===== config.mk =====
export PLATFORM = asap7
export DESIGN_NAME = mother_board_param
export DESIGN_NICKNAME = d
export VERILOG_FILES = /design/src/rtl/mother_board_param.sv
export SDC_FILE = /design/constraint.sdc
export NUM_CORES = 1
export LEC_CHECK = 0
export BUFFER_PORTS_ARGS = -buffer_cell BUFx2_ASAP7_75t_R
export CORE_MARGIN = 1
export CORE_UTILIZATION = 60
export CORNER = BC
export CTS_BUF_LIST = BUFx16f_ASAP7_75t_R
export CTS_CLUSTER_DIAMETER = 30
export DETAILED_ROUTE_END_ITERATION = 10
export MAX_ROUTING_LAYER = M5
export PLACE_DENSITY = 0.88
export SETUP_SLACK_MARGIN = 30.0
export SLEW_MARGIN = 20
export SYNTH_ARGS = -nofsm -noshare
export SYNTH_HDL_FRONTEND = slang
export SYNTH_SLANG_ARGS = --single-unit

===== constraint.sdc =====
# times in ps, capacitances in fF
create_clock -name clk -period 250 [get_ports clk]
set_input_delay 50 -clock clk [delete_from_list [all_inputs] [get_ports clk]]
set_output_delay 50 -clock clk [all_outputs]
set_load 1 [all_outputs]

===== src/rtl/mother_board_param.sv =====
`default_nettype none
// ============================================================================
// Module   : mother_board_param
// Brief    : Board-level accumulator CPU with program ROM, carry flag, latched
//            output port and a step prescaler that paces execution.
// Revision : 1.0 - initial release
// ============================================================================
module mother_board_param #(
  parameter int DW = 4,
  parameter int AW = 4,
  parameter int PRESCALE = 0,
  parameter bit USE_ROM_IMAGE = 1'b0,
  parameter logic [(2**AW)*(DW+3)-1:0] ROM_IMAGE = '0
) (
  input  logic          clk,
  input  logic          reset,
  input  logic          run,
  output logic [DW-1:0] out_port,
  output logic          led,
  output logic [AW-1:0] pc,
  output logic          halted
);

  localparam int IW = DW + 3;
  localparam int PW = (PRESCALE > 0) ? $clog2(PRESCALE + 1) : 1;

  localparam logic [2:0] c_op_nop  = 3'b000;
  localparam logic [2:0] c_op_not  = 3'b001;
  localparam logic [2:0] c_op_ld   = 3'b010;
  localparam logic [2:0] c_op_add  = 3'b011;
  localparam logic [2:0] c_op_out  = 3'b100;
  localparam logic [2:0] c_op_jmp  = 3'b101;
  localparam logic [2:0] c_op_jnc  = 3'b110;
  localparam logic [2:0] c_op_halt = 3'b111;

  localparam logic [PW-1:0] c_presc_max = PW'(PRESCALE);

  logic [PW-1:0] r_presc;
  logic [AW-1:0] r_pc;
  logic [DW-1:0] r_acc;
  logic [DW-1:0] r_out;
  logic          r_carry;
  logic          r_halted;

  logic [IW-1:0] w_instr;
  logic [2:0]    w_op;
  logic [DW-1:0] w_imm;
  logic [AW-1:0] w_target;
  logic [AW-1:0] w_pc_inc;
  logic [DW:0]   w_sum;
  logic          w_step;

  // Either a caller-supplied flat image (entry i at bits [i*IW +: IW]) or the
  // built-in count-up demo program.
  generate
    if (USE_ROM_IMAGE) begin : g_rom_image
      assign w_instr = ROM_IMAGE[int'(r_pc)*IW +: IW];
    end else begin : g_rom_default
      always_comb begin
        w_instr = '0;
        case (int'(r_pc))
          0:       w_instr = {c_op_ld,   DW'(0)};
          1:       w_instr = {c_op_add,  DW'(1)};
          2:       w_instr = {c_op_out,  DW'(0)};
          3:       w_instr = {c_op_jnc,  DW'(1)};
          4:       w_instr = {c_op_not,  DW'(0)};
          5:       w_instr = {c_op_out,  DW'(0)};
          6:       w_instr = {c_op_halt, DW'(0)};
          default: w_instr = {c_op_nop,  DW'(0)};
        endcase
      end
    end
  endgenerate

  assign w_op     = w_instr[IW-1 -: 3];
  assign w_imm    = w_instr[DW-1:0];
  assign w_target = AW'(w_imm);
  assign w_pc_inc = r_pc + AW'(1);
  assign w_sum    = {1'b0, r_acc} + {1'b0, w_imm};
  assign w_step   = run && !r_halted && (r_presc == c_presc_max);

  always_ff @(posedge clk or posedge reset) begin
    if (reset) begin
      r_presc  <= '0;
      r_pc     <= '0;
      r_acc    <= '0;
      r_out    <= '0;
      r_carry  <= 1'b0;
      r_halted <= 1'b0;
    end else begin
      if (!run) begin
        r_presc <= '0;
      end else if (!r_halted) begin
        r_presc <= (r_presc == c_presc_max) ? '0 : r_presc + PW'(1);
      end

      if (w_step) begin
        r_pc <= w_pc_inc;
        case (w_op)
          c_op_not: r_acc <= ~r_acc;
          c_op_ld: begin
            r_acc   <= w_imm;
            r_carry <= 1'b0;
          end
          c_op_add: {r_carry, r_acc} <= w_sum;
          c_op_out: r_out <= r_acc;
          c_op_jmp: r_pc <= w_target;
          c_op_jnc: if (!r_carry) r_pc <= w_target;
          c_op_halt: begin
            r_halted <= 1'b1;
            r_pc     <= r_pc;
          end
          default: ;
        endcase
      end
    end
  end

  assign out_port = r_out;
  assign led      = r_out[0];
  assign pc       = r_pc;
  assign halted   = r_halted;

endmodule
`default_nettype wire


==> run summary, run 1 <==
H-tree levels - 1
Hold Path Origin - run
initial DRC count - 10
Slew Viols, Final - 0
gr ovfl total - 0
setup TNS - 0 ps
Max-slew headroom - 73.8%
routed wl M4 - 17 um
count of hold buffers inserted by post-cts repair - 0
Starting Density - 63.9%
final hold slack - 38.0 ps
uppermost layer routed - M5
Syn Inst Count - 87
final hold violation count - 0
via count - 853
r2r worst-path depth - 4
slowest library cell on the worst path - DFFASRHQNx1
share of cells above drive strength 1 - 30.9%
Max-Cap Viols - 0
period utilisation layout - 73.3%
Netlist cell types - 25
start of the worst register-to-register path - pc[0]$_DFFE_PP0P_
Resized cells post-CTS - 0
drt total wl - 198 um
DRC Markers - 0
Critical Path Fanout Max - 8
Global Route Usage Sum - 8.23%
die width - 6.54 um
sequential share of power - 26.6%
Synth top area share - 42.9%
switching pwr - 0.0383 mW
CTS Buffer Depth - 2
Worst-Margin Slew - 83.8 ps
biggest cell delay along the critical path - 62 ps
RSZ-0062 raised after global routing - false
peak supply drop - 6.49 mV
Ys Warns - 1
Worst Setup End Kind - output port
CTS Buf Count - 3
cell taking the most area after synthesis - DFFASRHQNx1
CP startpoint kind - flip-flop
post-DP HPWL - 149 um
hold path cells - 3
drt pass-1 iters - 2
final clock skew - 0.921 ps
WP data arrival - 133 ps
Core Area - 19.4 sq um
post-synthesis sequential area ratio - 42.9%
worst setup path category - flip-flop to output port
Placement Rows - 16
Root Buffer - BUFx16f
Clock Power Share - 71.0%
Worst Path Required - 200 ps
Worst-Skew Late Latency - 27 ps
I/O pin total - 13
reg-to-reg endpoint - r_acc[3]$_DFFE_PP0P_
area delta synth->final - 21.7%
DRT antenna net count - 0
Hold Path End - halted$_DFFE_PP0P_
Critical Path Start - pc[2]$_DFFE_PP0P_
Worst Path Buf+Inv - 2
die height - 6.54 um
delay-heaviest family, CP - flip-flops
Area contributors post-synth - DFFASRHQNx1 43%, AO211x2 7.5%, AO21x1 5.0%
CTS Sinks - 14
largest net degree at the start of global routing - 15
fin crit period - 183 ps
Pleak - 8.09 nW
combinational share of power - 2.4%
Cell Pwr Density - 13,400 nW/um^2
Cell Chain, Critical Path - INVx2 -> BUFx2
final net count - 115
first-pass GRT wire length - 335 um
PortBufs - 12
GP Congestion - 0.514
via/cell ratio - 6.01
#FFs+latches synth - 14
FF-to-FF setup slack - 71 ps
WL/cell - 1.39 um
# diodes - 0
Max Fclk - 5.46 GHz
Final setup viols - 0
M3 WL post-DR - 96 um
Syn Area/Cell - 0.142 sq um
internal power - 0.163 mW
synthesized cell area - 12.4 sq um
die footprint - 42.8 sq um
Sw Ratio - 19.0%
CTS tree - done
WL M2 - 74 um
vias in the first global route - 798
clk slew on worst S/H paths - 6 ps
worst min-delay path category - input port to flip-flop
postcts setup bufs - 0
status - finished clean
## state kept, by name, indices dropped and copies added (netlist names)
signal and cells:
halted 1, r_acc 4, out_port 4, pc 4
r_carry 1
## cells by family (layout without fill, tap and decap cells)
family,after synthesis,in the layout,share of synthesized area (%)
AOI/OAI and AO/OA,23,23,23.5
xor gates and xnor gates,1,1,1.30
buffers and inverters,21,31,11.4
DFF,14,14,42.9
other,1,14,0.354
and+or+nand+nor,27,27,20.5
## cells in the final DEF (no fill, tap or decap), drive strengths merged
master	n
AND2	2
TIEHI	14
NOR2	3
AOI211	1
AO211	4
OR4	3
XNOR2	1
INV	16
AOI21	1
AND4	4
BUF	15
AND3	4
NAND2	6
OAI21	2
OA21	6
OR3	3
DFFASRHQN	14
OA211	1
AO21	8
OR5	2
## per-stage QoR
stage               utilization (%)  instance area [sq um]  cells  setup WS, ps  power, mW
floorplan                         -                   12.9    100          92.8     0.0579
global placement               72.7                   14.1    139          74.4     0.0590
detailed placement             72.7                   14.1    139          72.4     0.0590
CTS                            77.7                   15.0    142          67.9      0.202
global route                   77.7                   15.0    142          64.0      0.206
finish                         77.7                   15.0    142          66.7      0.202
## area by class of cell
type	instances	area [sq um]
clock buffer	3	0.962
fill	83	4.32
inverter	16	0.758
multi-input combinational	51	5.60
sequential	14	5.31
tap	32	0.933
tie	14	0.612
timing repair buffer	12	0.875
## synth_stat cells
cell and number:
BUFx6f 4, AO211x2 4, AND3x1 4, AOI211x1 1, OR4x1 2, OA21x2 6, BUFx2 1, INVx1 13
AO21x1 7, INVx3 1, DFFASRHQNx1 14, AOI21x1 1, AND4x1 4, OA211x2 1, AO21x2 1, XNOR2x2 1
OR3x1 3, OR4x2 1, NAND2x1 6, NOR2x1 3, OAI21x1 2, TIEHIx1 1, OR5x1 2, AND2x2 2
INVx2 2
## power by group through the flow
stage | combinational [mW] | clock (mW) | sequential, mW
4_1_cts | 0.00471 | 0.144 | 0.0536
5_1_grt | 0.00525 | 0.147 | 0.0536
6_report | 0.00483 | 0.143 | 0.0536
3_3_place_gp | 0.00469 | 0 | 0.0543
3_5_place_dp | 0.00470 | 0 | 0.0543
2_1_floorplan | 0.00353 | 0 | 0.0543
## worst max-delay path by stage
stage                           endpoint  depth (start not counted)
floorplan           r_acc[3]$_DFFE_PP0P_                          5
global placement    r_acc[3]$_DFFE_PP0P_                          5
detailed placement  r_acc[3]$_DFFE_PP0P_                          5
CTS                                pc[2]                          2
global route                       pc[2]                          2
finish                             pc[2]                          2
## routing by layer
layer	up-vias	global-route usage [%]
M1	327	-
M2	454	13.8
M3	59	12.1
M4	13	1.40
M5	0	3.59
M6	0	-
M7	-	-
## worst min-delay path, delay by kind of cell
kind	cells	cell delay (ps)
compound gates	1	6
buf+inv	2	19
Note: power is estimated with default switching activity, not from simulation.
==> run 2, diff against run 1 <==
--- a/config.mk
+++ b/config.mk
@@ -7,13 +7,13 @@
 export LEC_CHECK = 0
 export BUFFER_PORTS_ARGS = -buffer_cell BUFx2_ASAP7_75t_R
 export CORE_MARGIN = 1
-export CORE_UTILIZATION = 60
+export CORE_UTILIZATION = 51
 export CORNER = BC
 export CTS_BUF_LIST = BUFx16f_ASAP7_75t_R
 export CTS_CLUSTER_DIAMETER = 30
 export DETAILED_ROUTE_END_ITERATION = 10
 export MAX_ROUTING_LAYER = M5
-export PLACE_DENSITY = 0.88
+export PLACE_DENSITY = 0.8
 export SETUP_SLACK_MARGIN = 30.0
 export SLEW_MARGIN = 20
 export SYNTH_ARGS = -nofsm -noshare
==> constraint.sdc (replaced) <==
# times in ps, capacitances in fF
create_clock -name clk -period 150 [get_ports clk]
set_input_delay 30 -clock clk [delete_from_list [all_inputs] [get_ports clk]]
set_output_delay 30 -clock clk [all_outputs]
set_load 1 [all_outputs]
==> run 2 against run 1 <==
Effect of this change: the flow now finishes with violations (setup timing); cell count is 21% higher; largest cell class unchanged; combinational power is 76% higher; critical path depth is 3 higher.
==> run summary, run 2 (same netlist as run 1, synthesis figures left out) <==
PnR worst setup slack - -3.61 ps
commonest non-fill, non-tap cell in the layout - BUFx3
final clock skew - 1.58 ps
post-layout util - 82.5%
PortBufs - 12
H-tree levels - 1
share of cells above drive strength 1 - 50.7%
final hold violation count - 0
via count - 1,043
Cell Pwr Density - 18,800 nW/um^2
initial DRC count - 13
Cell Chain, Critical Path - BUFx6f -> OR4x1 -> NAND2x1 -> AND4x1 -> OR4x2
drt total wl - 282 um
reg-to-reg endpoint - r_acc[3]$_DFFE_PP0P_
Final setup viols - 7
Max-slew headroom - 73.2%
period utilisation layout - 102%
largest net degree at the start of global routing - 15
final hold slack - 21.5 ps
M3 WL post-DR - 152 um
DRT antenna net count - 0
fillers - 100
post-DP HPWL - 168 um
design area - 18.4 sq um
DRC Markers - 0
peak supply drop - 13.2 mV
placed cells - 155
Critical Path Fanout Max - 6
placed inst area - 15.6 sq um
WP data arrival - 167 ps
WL M2 - 96 um
status - finished, violations left
CTS tree - done
drt pass-1 iters - 2
GP Congestion - 0.520
fin crit period - 154 ps
area delta synth->final - 48.9%
slowest library cell on the worst path - DFFASRHQNx1
Placement Rows - 17
Starting Density - 55.4%
first-pass GRT wire length - 448 um
Worst-Skew Late Latency - 28 ps
CTS Buffer Depth - 2
pre-CTS setup slack - -3.56 ps
vias in the first global route - 952
CP startpoint kind - flip-flop
FF-to-FF setup slack - -4 ps
die height - 6.92 um
gr ovfl total - 0
clk slew on worst S/H paths - 7 ps
biggest cell delay along the critical path - 44 ps
Core Area - 22.3 sq um
Max Fclk - 6.51 GHz
via/cell ratio - 6.06
worst min-delay path category - input port to async pin
Slew Viols, Final - 0
Power, Total - 0.346 mW
# diodes - 0
Pleak - 13.3 nW
die footprint - 47.9 sq um
CTS Buf Count - 3
start of the worst register-to-register path - pc[0]$_DFFE_PP0P_
count of hold buffers inserted by post-cts repair - 0
routed wl M4 - 27 um
I/O pin total - 13
failing checks - setup timing
Worst Path Required - 164 ps
Max-Cap Viols - 0
Worst-Margin Slew - 85.9 ps
Root Buffer - BUFx16f
RSZ-0062 raised after global routing - true
setup TNS - -19.7 ps
Global Route Usage Sum - 9.52%
r2r worst-path depth - 5
most frequent cells in the layout - 31 x BUFx3, 14 x DFFASRHQNx1, 14 x TIEHIx1
Worst Setup End Kind - flip-flop
die width - 6.92 um
worst setup path category - flip-flop to flip-flop
CTS Sinks - 14
Layout Cells excl Fill - 172
final net count - 142
WL/cell - 1.64 um
run 2: layer usage:
layer  GRT usage [%]  share of wire, %  up-vias
M2              16.0                34      560
M1                 -                 -      382
M5              2.36               2.1        0
M3              15.1                54       92
M6                 -                 0        0
M7                 -                 0        -
M4              1.97               9.6        9
run 2: where the power goes:
part / switching, mW / leakage, nW / internal, mW
clock network: 0.0639 / 1.01 / 0.184
registers: 0 / 1.51 / 0.0892
logic: 0.00739 / 10.7 / 0.00109
run 2: worst max path at each step:
stage | slack (ps) | from | depth (start not counted) | endpoint
floorplan | -3 | pc[2]$_DFFE_PP0P_ | 6 | r_acc[2]$_DFFE_PP0P_
global placement | -3 | pc[1]$_DFFE_PP0P_ | 4 | r_acc[3]$_DFFE_PP0P_
detailed placement | -4 | pc[1]$_DFFE_PP0P_ | 4 | r_acc[3]$_DFFE_PP0P_
CTS | -2 | pc[0]$_DFFE_PP0P_ | 5 | r_acc[3]$_DFFE_PP0P_
global route | -6 | pc[0]$_DFFE_PP0P_ | 5 | out_port[2]$_DFFE_PP0P_
finish | -4 | pc[0]$_DFFE_PP0P_ | 5 | r_acc[3]$_DFFE_PP0P_
run 2: critical path, delay by kind of cell (launching register included):
kind,cells,cell delay [ps]
AND/OR/NAND/NOR,4,75
flip-flops,1,44
buffers and inverters,1,19
run 2: final cells by class:
cell class	instances	area, sq um	share of cell area (%)
Sequential cell	14	5.31	28.8
Clock buffer	3	0.962	5.23
Clock inverter	1	0.0583	0.317
Multi-Input combinational cell	51	5.93	32.2
Inverter	16	0.816	4.43
Tie cell	14	0.612	3.33
Timing Repair Buffer	39	3.73	20.3
Tap cell	34	0.991	5.38
run 2: timing repair:
item	in CTS	in global routing
setup buffers	9	4
endpoints found under the setup margin	21	24
resized for setup	18	5
pin swaps	9	6
==> run 3, diff against run 2 <==
--- a/config.mk
+++ b/config.mk
@@ -6,8 +6,10 @@
 export NUM_CORES = 1
 export LEC_CHECK = 0
 export BUFFER_PORTS_ARGS = -buffer_cell BUFx2_ASAP7_75t_R
+export CELL_PAD_IN_SITES_DETAIL_PLACEMENT = 1
+export CELL_PAD_IN_SITES_GLOBAL_PLACEMENT = 1
 export CORE_MARGIN = 1
-export CORE_UTILIZATION = 51
+export CORE_UTILIZATION = 41
 export CORNER = BC
 export CTS_BUF_LIST = BUFx16f_ASAP7_75t_R
 export CTS_CLUSTER_DIAMETER = 30
==> constraint.sdc (replaced) <==
# times in ps, capacitances in fF
create_clock -name clk -period 150 [get_ports clk]
set_input_delay 22.5 -clock clk [delete_from_list [all_inputs] [get_ports clk]]
set_output_delay 22.5 -clock clk [all_outputs]
set_load 1 [all_outputs]
==> run 3 against run 2 <==
Effect of this change: hold slack worse by 7.2 ps; fmax fell by 0.73%; the flow still finishes with violations (setup timing); power rose by 0.20%; highest routed layer unchanged; via count decreased by 6.1%; cell count is 1.7% higher; combinational power increased by 3.5%.
==> run summary, run 3 (same netlist as run 1, synthesis figures left out) <==
I/O pin total - 13
DRC Markers - 0
vias in the first global route - 958
placed cells - 161
footprint of the multi-input gates - 5.88 sq um
setup TNS - -23.4 ps
count of hold buffers inserted by post-cts repair - 0
post-DP HPWL - 190 um
Root Buffer - BUFx16f
via/cell ratio - 5.59
Max Fclk - 6.46 GHz
die height - 7.49 um
Final setup viols - 8
Worst Path Required - 164 ps
worst min-delay path category - input port to flip-flop
start of the worst register-to-register path - pc[0]$_DFFE_PP0P_
via count - 979
area delta synth->final - 47.6%
Core Area - 29.5 sq um
Max-slew headroom - 72.1%
hold path cells - 3
r2r worst-path depth - 5
Layout Cells excl Fill - 175
CTS tree - done
Hold Path End - halted$_DFFE_PP0P_
worst setup path category - flip-flop to flip-flop
DRT antenna net count - 0
WP data arrival - 168 ps
initial DRC count - 11
commonest non-fill, non-tap cell in the layout - BUFx3
most frequent cells in the layout - 21 x BUFx3, 14 x DFFASRHQNx1, 14 x TIEHIx1
Worst Setup End Kind - flip-flop
failing checks - setup timing
Placement Rows - 20
Sequential Area - 5.31 sq um
Hold Path Origin - run
CTS Buffer Depth - 2
CTS Sinks - 14
share of cells above drive strength 1 - 48.9%
Max-Cap Viols - 0
drt total wl - 298 um
Cell Pwr Density - 19,000 nW/um^2
WL/cell - 1.70 um
die width - 7.49 um
GP Congestion - 0.517
FF-to-FF setup slack - -5 ps
H-tree levels - 1
CP startpoint kind - flip-flop
status - finished, violations left
largest net degree at the start of global routing - 15
Global Route Usage Sum - 8.73%
Slew Viols, Final - 0
final hold violation count - 0
Pleak - 12.8 nW
period utilisation layout - 103%
drt pass-1 iters - 2
fillers - 221
PnR worst setup slack - -4.74 ps
RSZ-0062 raised after global routing - true
first-pass GRT wire length - 478 um
reg-to-reg endpoint - out_port[2]$_DFFE_PP0P_
Worst-Skew Late Latency - 28 ps
# diodes - 0
peak supply drop - 12.7 mV
die footprint - 56.1 sq um
fin crit period - 155 ps
Worst-Margin Slew - 89.3 ps
gr ovfl total - 0
final net count - 139
Critical Path Fanout Max - 6
Starting Density - 42.0%
clk slew on worst S/H paths - 7 ps
CTS Buf Count - 3
final clock skew - 1.13 ps
PortBufs - 12
[run 3: power by group]
group / switching, mW / total [mW] / internal [mW]
clock: 0.0643 / 0.248 / 0.184
combinational: 0.00770 / 0.00879 / 0.00108
sequential: 0 / 0.0893 / 0.0893
total: 0.0720 / 0.347 / 0.275
[run 3: area by class of cell]
class	count	share of cell area, %
multi-input combinational	51	32.2
sequential	14	29.1
timing repair buffer	36	18.8
tap	40	6.39
clock buffer	3	5.27
inverter	16	4.55
tie	14	3.35
clock inverter	1	0.319
[run 3: metal layers]
metal / up-vias / routed length (um) / global-route usage, % / share of wire, %
M7: - / 0 / - / 0
M5: 0 / 5 / 1.63 / 1.7
M1: 376 / - / - / -
M3: 55 / 156 / 14.3 / 52
M6: 0 / 0 / - / 0
M2: 538 / 117 / 14.6 / 39
M4: 10 / 18 / 1.96 / 6.0
[run 3: how the worst max path moves through the flow]
stage	startpoint	end
after global placement	pc[1]$_DFFE_PP0P_	r_acc[3]$_DFFE_PP0P_
after detailed placement	pc[1]$_DFFE_PP0P_	r_acc[3]$_DFFE_PP0P_
after CTS	pc[0]$_DFFE_PP0P_	r_acc[3]$_DFFE_PP0P_
final	pc[0]$_DFFE_PP0P_	out_port[2]$_DFFE_PP0P_
after global routing	pc[0]$_DFFE_PP0P_	out_port[2]$_DFFE_PP0P_
after floorplan	pc[2]$_DFFE_PP0P_	r_acc[2]$_DFFE_PP0P_
[run 3: critical path: stages, from the launching register on]
cell,delay [ps]
DFFASRHQNx1,45
BUFx6f,18
INVx3,7
OR3x2,33
AOI21x1,17
OA21x2,19
[run 3: stage by stage]
step / hold slack [ps] / cell area, sq um / total power, mW / setup WS [ps] / utilization, %
after floorplan: 23.2 / 13.0 / 0.0964 / -2.67 / -
after global placement: 38.7 / 15.7 / 0.0986 / -5.89 / 53.5
after detailed placement: 39.9 / 15.7 / 0.0987 / -9.13 / 53.5
after CTS: 13.2 / 17.7 / 0.348 / -4.23 / 60.0
after global routing: 14.9 / 18.3 / 0.353 / -10.0 / 62.0
final: 14.3 / 18.3 / 0.347 / -4.74 / 62.0
[run 3: repair_timing]
item	in CTS	in global routing
setup buffers	7	3
resized for setup	12	6
setup endpoints to repair	19	19
cloned	0	0
hold endpoints to repair	0	0
pin swaps	6	9
